`src/rtl/mm_pkg.sv`:
```
// Shared definitions for the matrix-multiply operand buffer: FSM state
// encoding, default geometry and the flat-bus lane slicing helper.
package mm_pkg;

   localparam int DEF_DATA_W  = 4;
   localparam int DEF_MAX_DIM = 3;

   // Buffer sequencing: load W, load X, stream K outer-product steps, pulse done.
   typedef enum logic [2:0] {
      ST_IDLE   = 3'd0,
      ST_LOAD_W = 3'd1,
      ST_LOAD_X = 3'd2,
      ST_STREAM = 3'd3,
      ST_DONE   = 3'd4
   } state_t;

   // Bit position of the least significant bit of a lane on a flat bus;
   // lane 0 lives in the LSBs.
   function automatic int lane_lsb(input int lane, input int width);
      return lane * width;
   endfunction

endpackage

```
`src/rtl/mat_regfile.sv`:
```
// MAX_DIM*MAX_DIM element register array. One synchronous write port,
// synchronous clear, and a combinational read of MAX_DIM lanes taken at
// base, base+stride, base+2*stride, ... Disabled lanes and lanes whose
// address falls past the array read as zero.
module mat_regfile
   import mm_pkg::*;
#(
   parameter int DATA_W  = DEF_DATA_W,
   parameter int MAX_DIM = DEF_MAX_DIM,
   parameter int DIM_W   = $clog2(MAX_DIM + 1),
   parameter int AW      = $clog2(MAX_DIM * MAX_DIM)
) (
   input  logic                        clk,
   input  logic                        clear,
   input  logic                        we,
   input  logic [AW-1:0]               waddr,
   input  logic [DATA_W-1:0]           wdata,
   input  logic [AW-1:0]               base,
   input  logic [DIM_W-1:0]            stride,
   input  logic [MAX_DIM-1:0]          lane_en,
   output logic [MAX_DIM*DATA_W-1:0]   rdata
);

   localparam int DEPTH = MAX_DIM * MAX_DIM;

   logic [DATA_W-1:0] mem [DEPTH];

   // Clear wipes every entry; otherwise a write lands at waddr when in range.
   always_ff @(posedge clk) begin
      if (clear) begin
         for (int i = 0; i < DEPTH; i++) begin
            mem[i] <= '0;
         end
      end else if (we && (int'(waddr) < DEPTH)) begin
         mem[waddr] <= wdata;
      end
   end

   // Strided lane read; each lane is forced to zero unless enabled.
   always_comb begin
      rdata = '0;
      for (int i = 0; i < MAX_DIM; i++) begin
         int addr;
         addr = int'(base) + i * int'(stride);
         if (lane_en[i] && (addr < DEPTH)) begin
            rdata[lane_lsb(i, DATA_W) +: DATA_W] = mem[addr[AW-1:0]];
         end
      end
   end

endmodule

```
`src/rtl/mem_bank_stream.sv`:
```
// Operand buffer for the MAC array. Loads W (rows_w x cols_w) and then
// X (rows_x x cols_x) row-major from one input stream, then emits one
// outer-product step per accepted beat: column k of W on data_outw and
// row k of X on data_outx, for k = 0 .. cols_w-1.
//
// Handshakes: a beat transfers on a rising edge where valid && ready.
// in_ready/out_valid never depend combinationally on in_valid/out_ready,
// and once out_valid is high the step data and step index hold steady
// until the beat is taken.
module mem_bank_stream
   import mm_pkg::*;
#(
   parameter int DATA_W  = DEF_DATA_W,
   parameter int MAX_DIM = DEF_MAX_DIM,
   parameter int DIM_W   = $clog2(MAX_DIM + 1)
) (
   input  logic                        clk,
   input  logic                        clear_mem,
   input  logic                        start,
   input  logic [DIM_W-1:0]            rows_w,
   input  logic [DIM_W-1:0]            cols_w,
   input  logic [DIM_W-1:0]            rows_x,
   input  logic [DIM_W-1:0]            cols_x,
   input  logic                        in_valid,
   output logic                        in_ready,
   input  logic [DATA_W-1:0]           data_in,
   output logic                        out_valid,
   input  logic                        out_ready,
   output logic [MAX_DIM*DATA_W-1:0]   data_outw,
   output logic [MAX_DIM*DATA_W-1:0]   data_outx,
   output logic [DIM_W-1:0]            step,
   output logic                        ld_mac,
   output logic                        clear_mac,
   output logic                        last,
   output logic                        done,
   output logic                        busy,
   output logic                        dim_err
);

   localparam int AW = $clog2(MAX_DIM * MAX_DIM);

   state_t            state;
   logic [DIM_W-1:0]  rw, cw, rx, cx;
   logic [AW-1:0]     wcnt, xcnt;

   logic              in_fire, out_fire;
   logic              dims_ok;
   logic              w_last, x_last, k_last;
   logic              streaming;
   logic [MAX_DIM-1:0] w_en, x_en;
   logic [AW-1:0]     x_base;

   assign in_fire   = in_valid && in_ready;
   assign out_fire  = out_valid && out_ready;
   assign streaming = (state == ST_STREAM);

   assign dims_ok = (rows_w != '0) && (cols_w != '0) &&
                    (rows_x != '0) && (cols_x != '0) &&
                    (int'(rows_w) <= MAX_DIM) && (int'(cols_w) <= MAX_DIM) &&
                    (int'(rows_x) <= MAX_DIM) && (int'(cols_x) <= MAX_DIM) &&
                    (cols_w == rows_x);

   assign w_last = (int'(wcnt) == int'(rw) * int'(cw) - 1);
   assign x_last = (int'(xcnt) == int'(rx) * int'(cx) - 1);
   assign k_last = (step == cw - DIM_W'(1));

   assign ld_mac    = out_fire;
   assign clear_mac = out_valid && (step == '0);
   assign last      = out_valid && k_last;

   // Row k of X starts at k*cols_x; column k of W starts at k with stride cols_w.
   assign x_base = AW'(int'(step) * int'(cx));

   // Lane enables: only rows of W / columns of X that exist, only while streaming.
   always_comb begin
      w_en = '0;
      x_en = '0;
      for (int i = 0; i < MAX_DIM; i++) begin
         w_en[i] = streaming && (i < int'(rw));
         x_en[i] = streaming && (i < int'(cx));
      end
   end

   mat_regfile #(
      .DATA_W  (DATA_W),
      .MAX_DIM (MAX_DIM),
      .DIM_W   (DIM_W),
      .AW      (AW)
   ) u_w_mem (
      .clk     (clk),
      .clear   (clear_mem),
      .we      ((state == ST_LOAD_W) && in_fire),
      .waddr   (wcnt),
      .wdata   (data_in),
      .base    (AW'(step)),
      .stride  (cw),
      .lane_en (w_en),
      .rdata   (data_outw)
   );

   mat_regfile #(
      .DATA_W  (DATA_W),
      .MAX_DIM (MAX_DIM),
      .DIM_W   (DIM_W),
      .AW      (AW)
   ) u_x_mem (
      .clk     (clk),
      .clear   (clear_mem),
      .we      ((state == ST_LOAD_X) && in_fire),
      .waddr   (xcnt),
      .wdata   (data_in),
      .base    (x_base),
      .stride  (DIM_W'(1)),
      .lane_en (x_en),
      .rdata   (data_outx)
   );

   // Sequencer: state, latched dims, counters and registered status outputs.
   always_ff @(posedge clk) begin
      if (clear_mem) begin
         state     <= ST_IDLE;
         rw        <= '0;
         cw        <= '0;
         rx        <= '0;
         cx        <= '0;
         wcnt      <= '0;
         xcnt      <= '0;
         step      <= '0;
         in_ready  <= 1'b0;
         out_valid <= 1'b0;
         busy      <= 1'b0;
         done      <= 1'b0;
         dim_err   <= 1'b0;
      end else begin
         done    <= 1'b0;
         dim_err <= 1'b0;
         case (state)
            ST_IDLE: begin
               if (start) begin
                  if (dims_ok) begin
                     rw       <= rows_w;
                     cw       <= cols_w;
                     rx       <= rows_x;
                     cx       <= cols_x;
                     wcnt     <= '0;
                     xcnt     <= '0;
                     step     <= '0;
                     in_ready <= 1'b1;
                     busy     <= 1'b1;
                     state    <= ST_LOAD_W;
                  end else begin
                     dim_err <= 1'b1;
                  end
               end
            end
            ST_LOAD_W: begin
               if (in_fire) begin
                  if (w_last) begin
                     wcnt  <= '0;
                     state <= ST_LOAD_X;
                  end else begin
                     wcnt <= wcnt + AW'(1);
                  end
               end
            end
            ST_LOAD_X: begin
               if (in_fire) begin
                  if (x_last) begin
                     xcnt      <= '0;
                     in_ready  <= 1'b0;
                     out_valid <= 1'b1;
                     state     <= ST_STREAM;
                  end else begin
                     xcnt <= xcnt + AW'(1);
                  end
               end
            end
            ST_STREAM: begin
               if (out_fire) begin
                  if (k_last) begin
                     step      <= '0;
                     out_valid <= 1'b0;
                     done      <= 1'b1;
                     state     <= ST_DONE;
                  end else begin
                     step <= step + DIM_W'(1);
                  end
               end
            end
            ST_DONE: begin
               busy  <= 1'b0;
               state <= ST_IDLE;
            end
            default: begin
               in_ready  <= 1'b0;
               out_valid <= 1'b0;
               busy      <= 1'b0;
               state     <= ST_IDLE;
            end
         endcase
      end
   end

endmodule

```
`config.mk`:
```
export PLATFORM = ihp-sg13g2
export DESIGN_NAME = mem_bank_stream
export DESIGN_NICKNAME = d
export VERILOG_FILES = /design/src/rtl/mm_pkg.sv /design/src/rtl/mat_regfile.sv /design/src/rtl/mem_bank_stream.sv
export SDC_FILE = /design/constraint.sdc
export NUM_CORES = 1
export LEC_CHECK = 0
export ABC_AREA = 1
export ABC_CLOCK_PERIOD_IN_PS = 2050
export BUFFER_PORTS_ARGS = -buffer_cell sg13g2_buf_4
export CORE_MARGIN = 18
export CORE_UTILIZATION = 45
export CTS_BUF_LIST = sg13g2_buf_16
export DETAILED_ROUTE_END_ITERATION = 10
export GPL_TIMING_DRIVEN = 0
export PLACE_DENSITY = 0.76
export SYNTH_ARGS = -nofsm -noshare
export SYNTH_HDL_FRONTEND = slang
export SYNTH_HIERARCHICAL = 1
export SYNTH_SLANG_ARGS = --single-unit
```
`constraint.sdc`:
```
create_clock -name clk -period 2.05 [get_ports clk]
set_input_delay 0.205 -clock clk [delete_from_list [all_inputs] [get_ports clk]]
set_output_delay 0.205 -clock clk [all_outputs]
set_load 0.02 [all_outputs]
```
==> results.ini, run 1 <==
[power_and_ir_drop]
p_leak_nw=772.8
vdd_drop_max_uv=18480
power_density_nw_per_um2=322.6

[worst_setup_path]
crit_start=step[0]$_SDFFE_PP0P_
arrival_ps=1860
critPathKind=register to output port
ff2ff_setup_slack_ps=310
r2r-end=u_x_mem/mem[7][2]$_SDFFCE_PN0P_
path_max_fanout=7
cp-end-kind=output port
r2r_start=state[0]$_SDFFE_PP0P_
critPathLaunchType=register
reg2reg_depth=11
required_ps=1850
endpoint=data_outx[8]

[clock_network]
clock_path_buffers=2
path_clk_slew_ps=30
tritoncts=done
cts_buffers=17
cts-root-buf=buf_16
ctsHtreeMaxLevel=4
clock_latency_ps=220
clock-sinks=98

[logic_synthesis]
synth_area_leaders=dfrbpq_1 (38%), nand2_1 (15%), o21ai_1 (12%)
syn_avg_cell_area_sq_um=12.06
synth_warnings=9
yosysTopAreaCell=dfrbpq_1
ys_seq_area_share_pct=38.45
synthFlopType=dfrbpq_1
syn_inst=1035
ys_types=33
syn_area_sq_um=12480
synth_seq_cells=98
yosys.area.top_type_share_pct=38.45

[route]
ant_nets=0
vias=7714
dr.pass1.iters=5
drcViolationCount=0
vias_per_cell=5.853
drt-initial-drc-count=554
routed_wirelength_um=30040
wl_per_cell_um=22.79

[sta]
tightest_slew_ps=398.7
drv_fanout=1
rsz0062_at_grt=yes
setup_tns_ps=-54.96
layout_setup_ws_ps=-19.18
post-route-min-period_ps=2069
hold_viol_final=0
hold_slack_ps=172.7
fin_crit_sh_pct=100.9
fmax_mhz=483.3
drv_slew=0
finClkSkew_ps=5.612
setup_viol=4
max-slew-margin-rel_pct=84.10

[floorplanning]
core-area_sq_um=26990
tap_cells=0
die-area_sq_um=41030
die_w_um=202.6
pin_count=51
num_rows=43
die_h_um=202.6
start_util_pct=46.25

[placement]
routabilityCongestion=0.5131
dp_cells=1219
portBuffers=50
hpwlAfterDp_um=22880
place_ws_ps=-465.4

[global_routing]
grt_pass1_wl_um=46450
grt_max_degree=17
antenna_found_initial=0
grt.overflow.total=0
grt_usage_pct=9.634
grt_pass1_vias=7284

[cells_and_area]
layout_common_cells=nand2_1 (240), o21ai_1 (163), inv_1 (144)
finish.utilization_pct=58.82
drive_gt1_share_pct=11.76
final_cells=1318
nNetsFinal=1323
fill_cells=1525
syn_to_final_growth_pct=27.18
antenna_cells=0
final_common_cell=nand2_1

[status]
status=finished with violations
failed_checks=max-fanout violations, negative setup slack

[worst_hold_path]
hp-class=input pin to register

[job]
drv_cap=0

==> worst max-delay path, stage by stage (launching register included) <==
cell      delay, ps
dfrbpq_2        190
buf_8            70
buf_4            70
nand2_2          40
inv_4            40
nor3_2          120
buf_2           120
buf_8            80
xnor2_1         100
xnor2_1         120
buf_1            90
nand3_1         150
nor2b_1         110
o21ai_1         110
a21oi_1         100
buf_4           120
==> state kept, by name, summed over array words and instances, names as in the netlist <==
name,count
u_w_mem/mem,36
u_x_mem/mem,36
wcnt,4
xcnt,4
state,3
cw,2
cx,2
rw,2
rx,2
step,2
busy,1
dim_err,1
done,1
in_ready,1
out_valid,1
==> through the flow <==
step	cell area, sq um	total power, mW
2_1_floorplan	13250	3.067
3_3_place_gp	13970	3.214
3_5_place_dp	14180	3.236
4_1_cts	15390	5.086
5_1_grt	15880	5.289
6_report	15880	5.122
==> power by group <==
group / total, mW / switching (mW) / internal [mW]
Sequential: 2.68 / 0.0309 / 2.65
Combinational: 0.611 / 0.383 / 0.228
Clock: 1.83 / 0.609 / 1.22
Total: 5.12 / 1.02 / 4.10
==> cell families (layout without fill, tap and decap cells) <==
kind of cell,count (synthesis),count (layout),share of synthesized area (%)
AOI/OAI and AO/OA,250,250,18.35
muxes,5,5,0.7266
other,4,109,0.2325
and+or+nand+nor,495,495,31.80
xor gates and xnor gates,24,24,2.790
DFF,98,98,38.45
buffers and inverters,159,337,7.644
==> synth_stat cells, drive strengths merged, types with 3 or more instances <==
cell	n
a21o	6
a21oi	80
and2	4
buf	20
dfrbpq	98
inv	139
mux2	5
nand2	263
nand2b	29
nand3	63
nand3b	3
nand4	4
nor2	86
nor2b	17
nor3	22
nor4	3
o21ai	163
tiehi	3
xnor2	15
xor2	9
==> routing by layer <==
metal   vias up  global-route usage (%)  routed length (um)
Metal1     3882                       -                   -
Metal4        0                  0.1187                2005
Metal3      347                   15.87               13730
Metal5        -                       0                   0
Metal2     3485                   23.39               14310
==> cell type report <==
cell class | instances | area, sq um | area share [%]
Buffer | 20 | 212.3 | 1.337
Clock buffer | 17 | 771.1 | 4.857
Clock inverter | 14 | 76.20 | 0.4799
Inverter | 139 | 787.5 | 4.959
Multi-Input combinational cell | 774 | 6809 | 42.89
Sequential cell | 98 | 4808 | 30.28
Tie cell | 109 | 791.1 | 4.982
Timing Repair Buffer | 147 | 1622 | 10.22
==> worst min-delay path by stage <==
stage | from | slack [ps] | to | depth (start not counted)
6_report | cols_x[0] | 170 | cx[0]$_SDFFE_PP0P_ | 3
5_1_grt | data_in[0] | 160 | u_x_mem/mem[0][0]$_SDFFCE_PN0P_ | 3
3_5_place_dp | u_x_mem/mem[3][2]$_SDFFCE_PN0P_ | 290 | u_x_mem/mem[3][2]$_SDFFCE_PN0P_ | 2
4_1_cts | data_in[0] | 150 | u_x_mem/mem[0][0]$_SDFFCE_PN0P_ | 3
3_3_place_gp | u_w_mem/mem[6][3]$_SDFFCE_PN0P_ | 280 | u_w_mem/mem[6][3]$_SDFFCE_PN0P_ | 2
2_1_floorplan | clear_mem | 260 | busy$_SDFFE_PP0P_ | 1
==> what timing repair did <==
| action | CTS | global route |
|---|---|---|
| pin swaps | 15 | 28 |
| hold buffers | 0 | 0 |
| endpoints found under the setup margin | 20 | 19 |
| resized for setup | 43 | 38 |
| setup buffers | 24 | 48 |
Power figures use the tool's default switching activity.
==> run 2, diff against run 1 <==
==> constraint.sdc (replaced) <==
create_clock -name clk -period 2.05 [get_ports clk]
set_input_delay 0.205 -clock clk [delete_from_list [all_inputs] [get_ports clk]]
set_output_delay 0.205 -clock clk [all_outputs]
set_load 0.05 [all_outputs]
==> run 2 against run 1 <==
Against the previous run:
- the run still ends with max-fanout violations, negative setup slack unresolved
- hold slack lost 1.1 ps
- largest cell class unchanged
- highest routed layer is now Metal5
- sequential share of layout area barely moved
- critical endpoint is now data_outx[5]
- register-to-register slack got worse by 30 ps
==> results.ini, run 2 (synthesis gave the netlist of run 1 again) <==
[placement]
hpwlAfterDp_um=22770
dp_cells=1220
portBuffers=50
dpl_cell_area_sq_um=14210
routabilityCongestion=0.5079
place_ws_ps=-444.3

[sta]
hold_viol_final=0
setup_viol=1
drv_fanout=1
max-slew-margin-rel_pct=84.62
fmax_mhz=486.7
layout_setup_ws_ps=-4.661
tightest_slew_ps=385.7
fin_crit_sh_pct=100.2
finClkSkew_ps=4.986
drv_slew=0
hold_slack_ps=171.6
post-route-min-period_ps=2055
rsz0062_at_grt=yes

[worst_setup_path]
r2r-end=u_x_mem/mem[6][2]$_SDFFCE_PN0P_
required_ps=1850
ff2ff_setup_slack_ps=280
cp_slowest_stage_delay_ps=190
arrival_ps=1850
cp-end-kind=output port
cp_cell_sequence=buf_8, nand2_2, xor2_1, buf_8, nor2_2, o21ai_1, nand2_1, xnor2_1, buf_2, buf_1, nand3_1, a21oi_2, buf_8
r2r_start=state[2]$_SDFFE_PP0P_
reg2reg_depth=11
crit_path_frequent_cell=buf_8
critPathLaunchType=register
critPathKind=register to output port
crit_slowest_cell=dfrbpq_2
path_max_fanout=4

[power_and_ir_drop]
p_total_mw=5.127
vdd_drop_max_uv=6985
power_density_nw_per_um2=322.7
p_leak_nw=771.4

[route]
vias_per_cell=5.845
drcViolationCount=0
routed_wirelength_um=29830
dr.pass1.iters=5
drt-initial-drc-count=615
wl_per_cell_um=22.84
ant_nets=0
vias=7633

[status]
status=finished with violations
failed_checks=max-fanout violations, negative setup slack

[clock_network]
ctsHtreeMaxLevel=4
cts-root-buf=buf_16
clock-sinks=98
clock_path_buffers=2
clock_latency_ps=220
ctsHoldBuffers=0
tritoncts=done
cts_buffers=17
path_clk_slew_ps=30

[floorplanning]
pin_count=51
core-area_sq_um=26990
num_rows=43
die_w_um=202.6
die_h_um=202.6
start_util_pct=46.25
die-area_sq_um=41030
tap_cells=0

[global_routing]
antenna_found_initial=0
grt.overflow.total=0
grt_max_degree=17
grt_pass1_vias=7118
grt_usage_pct=9.460
grt_pass1_wl_um=45140

[cells_and_area]
post-route-cell-area_sq_um=15890
drive_gt1_share_pct=12.94
nNetsFinal=1311
reg_top3=u_w_mem/mem (36), u_x_mem/mem (36)
antenna_cells=0
syn_to_final_growth_pct=27.25
final_common_cell=nand2_1
final_cells=1306
layout_common_cells=nand2_1 (241), o21ai_1 (163), inv_1 (143)

[worst_hold_path]
hold_depth=3
hold_start=rows_w[0]
holdPathEnd=rw[0]$_SDFFE_PP0P_
hp-class=input pin to register

[job]
drv_cap=0

run 2: changes by cell type in the layout (fill, tap and decap cells not counted), sizes merged:
cell and change:
buf -12
run 2: layout make-up:
type                    count  area [sq um]
plain buffers              20         197.8
clock buffers              17         771.1
clock inverters            14         76.20
fillers                  1542         11110
inverters                 139         789.3
multi-input cells         774          6838
flip-flops and latches     98          4808
tie cells                 109         791.1
repair buffers            135          1615
run 2: worst max-delay path by stage:
stage,end,slack (ps),startpoint
after floorplan,data_outx[11],30,step[0]$_SDFFE_PP0P_
after global placement,data_outx[4],-220,step[0]$_SDFFE_PP0P_
after detailed placement,data_outx[4],-440,step[0]$_SDFFE_PP0P_
after CTS,data_outx[4],-70,step[0]$_SDFFE_PP0P_
after global routing,data_outx[5],-140,step[0]$_SDFFE_PP0P_
final,data_outx[5],-5,step[0]$_SDFFE_PP0P_
run 2: critical path: cells and delay by family, from the launching register on:
family	cells	cell delay, ps
simple gates	4	330
flops	1	190
buf+inv	5	530
compound gates	2	250
xor+xnor	2	340
run 2: power breakdown:
group / total [mW] / switching [mW] / internal (mW)
combinational: 0.629 / 0.408 / 0.221
clock: 1.81 / 0.595 / 1.22
sequential: 2.68 / 0.0312 / 2.65
run 2: layer usage:
metal | up-vias | global-route usage, % | wire length, um
Metal1 | 3851 | - | -
Metal2 | 3382 | 22.95 | 14050
Metal3 | 394 | 15.59 | 13570
Metal4 | 6 | 0.1295 | 2137
Metal5 | - | 0 | 81
run 2: what timing repair did:
item / 4_1_cts / 5_1_grt
pin swaps: 13 / 33
gates resized for setup: 43 / 51
setup buffers: 22 / 34
endpoints found under the setup margin: 20 / 17
run 2: stage by stage:
step | TNS [ps] | util (%)
after floorplan | 0 | -
after global placement | -841.8 | 51.83
after detailed placement | -3272 | 52.64
after CTS | -186.8 | 57.14
after global routing | -779.7 | 58.85
final | -4.661 | 58.85
==> run 3, diff against run 2 <==
--- a/config.mk
+++ b/config.mk
@@ -9,11 +9,11 @@
 export ABC_CLOCK_PERIOD_IN_PS = 2050
 export BUFFER_PORTS_ARGS = -buffer_cell sg13g2_buf_4
 export CORE_MARGIN = 18
-export CORE_UTILIZATION = 45
-export CTS_BUF_LIST = sg13g2_buf_16
+export CORE_UTILIZATION = 55
+export CTS_BUF_LIST = sg13g2_buf_8
 export DETAILED_ROUTE_END_ITERATION = 10
 export GPL_TIMING_DRIVEN = 0
-export PLACE_DENSITY = 0.76
+export PLACE_DENSITY = 0.88
 export SYNTH_ARGS = -nofsm -noshare
 export SYNTH_HDL_FRONTEND = slang
 export SYNTH_HIERARCHICAL = 1
==> run 3 against run 2 <==
Against the previous run:
- the run still ends with max-fanout violations, negative setup slack unresolved
- critical path depth up 3
- clock skew up 0.54 ps
- flip-flop and latch count unchanged
- worst setup slack worse by 110 ps
- via count up 1.6%
- clock power down 38%
- final cell count up 0.23%
- die area down 15%
- critical path type unchanged
- highest routed layer unchanged
==> results.ini, run 3 (synthesis gave the netlist of run 1 again) <==
[floorplanning]
tap_cells=0
die_h_um=186.7
core-area_sq_um=22150
die_w_um=186.7
start_util_pct=56.37
die-area_sq_um=34840
num_rows=39
pin_count=51

[clock_network]
clock_path_buffers=2
ctsHtreeMaxLevel=4
cts-root-buf=buf_8
cts_buffers=17
clock-sinks=98
clock_latency_ps=240
tritoncts=done
path_clk_slew_ps=30

[sta]
hold_slack_ps=147.0
tightest_slew_ps=371.5
fmax_mhz=462.4
max-slew-margin-rel_pct=85.18
finClkSkew_ps=5.525
hold_viol_final=0
fin_crit_sh_pct=105.5
layout_setup_ws_ps=-112.7
post-route-min-period_ps=2163
rsz0062_at_grt=yes
drv_slew=0
drv_fanout=1
setup_viol=11

[placement]
hpwlAfterDp_um=22540
routabilityCongestion=0.5198
portBuffers=50
dpl_cell_area_sq_um=14210

[global_routing]
grt.overflow.total=0
grt_pass1_wl_um=45240
grt_pass1_vias=7252
antenna_found_initial=0
grt_max_degree=17
grt_usage_pct=11.28

[power_and_ir_drop]
p_total_mw=4.434
p_leak_nw=499.5
power_density_nw_per_um2=285.6
vdd_drop_max_uv=7904

[worst_setup_path]
arrival_ps=1960
path_max_fanout=5
cp-end-kind=output port
required_ps=1850
critPathLaunchType=register
critPathKind=register to output port

[cells_and_area]
finish.utilization_pct=70.09
nNetsFinal=1314
drive_gt1_share_pct=12.76
syn_to_final_growth_pct=24.34
layout_common_cells=nand2_1 (240), o21ai_1 (163), inv_1 (145)
antenna_cells=0
post-route-cell-area_sq_um=15520
reg_top3=u_w_mem/mem (36), u_x_mem/mem (36)
final_common_cell=nand2_1

[route]
wl_per_cell_um=22.68
vias=7757
drt-initial-drc-count=592
ant_nets=0
dr.pass1.iters=5
drcViolationCount=0
vias_per_cell=5.926
routed_wirelength_um=29690

[worst_hold_path]
hp-class=input pin to register

[status]
failed_checks=max-fanout violations, negative setup slack
status=finished with violations

[job]
drv_cap=0

-- run 3: cell count changes in the layout (fill, tap and decap cells not counted), sizes merged --
cell  before  now
buf      172  175
-- run 3: worst max-delay path, stage by stage (launching register included) --
cell and delay, ps:
dfrbpq_2 200, buf_8 70, nand2_2 70, xor2_1 120
buf_2 130, buf_16 80, nor2_2 30, o21ai_1 130
buf_2 130, nand2_2 60, xnor2_1 200, buf_1 140
nand2_2 40, nor2b_1 50, nand2_1 70, a21oi_2 90
buf_8 110
-- run 3: layout make-up --
class	count	area (sq um)
multi-input cells	774	6844
repair buffers	139	1647
tie cells	109	791.1
clock inverters	14	76.20
fillers	1102	6624
inverters	139	782.0
plain buffers	19	174.2
flip-flops and latches	98	4808
clock buffers	17	401.0
-- run 3: layer usage --
metal | GRT usage [%] | wire, um | vias to the layer above
Metal1 | - | - | 3851
Metal2 | 27.00 | 13880 | 3458
Metal3 | 18.44 | 13270 | 438
Metal4 | 0.6308 | 2496 | 10
Metal5 | 0 | 52 | -
-- run 3: final timing paths --
path | startpoint | to | slack [ps] | cells past startpoint
worst max register to register | state[0]$_SDFFE_PP0P_ | u_x_mem/mem[7][0]$_SDFFCE_PN0P_ | 250 | 12
worst min register to register | u_w_mem/mem[2][1]$_SDFFCE_PN0P_ | u_w_mem/mem[2][1]$_SDFFCE_PN0P_ | 290 | 2
worst max-delay path | step[0]$_SDFFE_PP0P_ | data_outx[7] | -110 | 16
worst min-delay path | cols_x[1] | cx[1]$_SDFFE_PP0P_ | 150 | 3
-- run 3: through the flow --
step | instances | setup slack [ps] | TNS (ps)
2_1_floorplan | 1140 | 26.13 | 0
3_3_place_gp | 1190 | -243.6 | -1082
3_5_place_dp | 1220 | -508.7 | -3989
4_1_cts | 1268 | -252.7 | -1433
5_1_grt | 1309 | -236.5 | -2645
6_report | 1309 | -112.7 | -612.0
-- run 3: power breakdown --
| part | switching [mW] | internal [mW] | total, mW |
|---|---|---|---|
| Clock | 0.504 | 0.626 | 1.13 |
| Sequential | 0.0323 | 2.65 | 2.68 |
| Combinational | 0.403 | 0.220 | 0.624 |
| Total | 0.939 | 3.49 | 4.43 |
-- run 3: timing repair --
item / 4_1_cts / 5_1_grt
setup endpoints to repair: 23 / 23
setup buffers: 17 / 42
hold buffers: 0 / 0
resized for setup: 44 / 43
pin swaps: 8 / 30
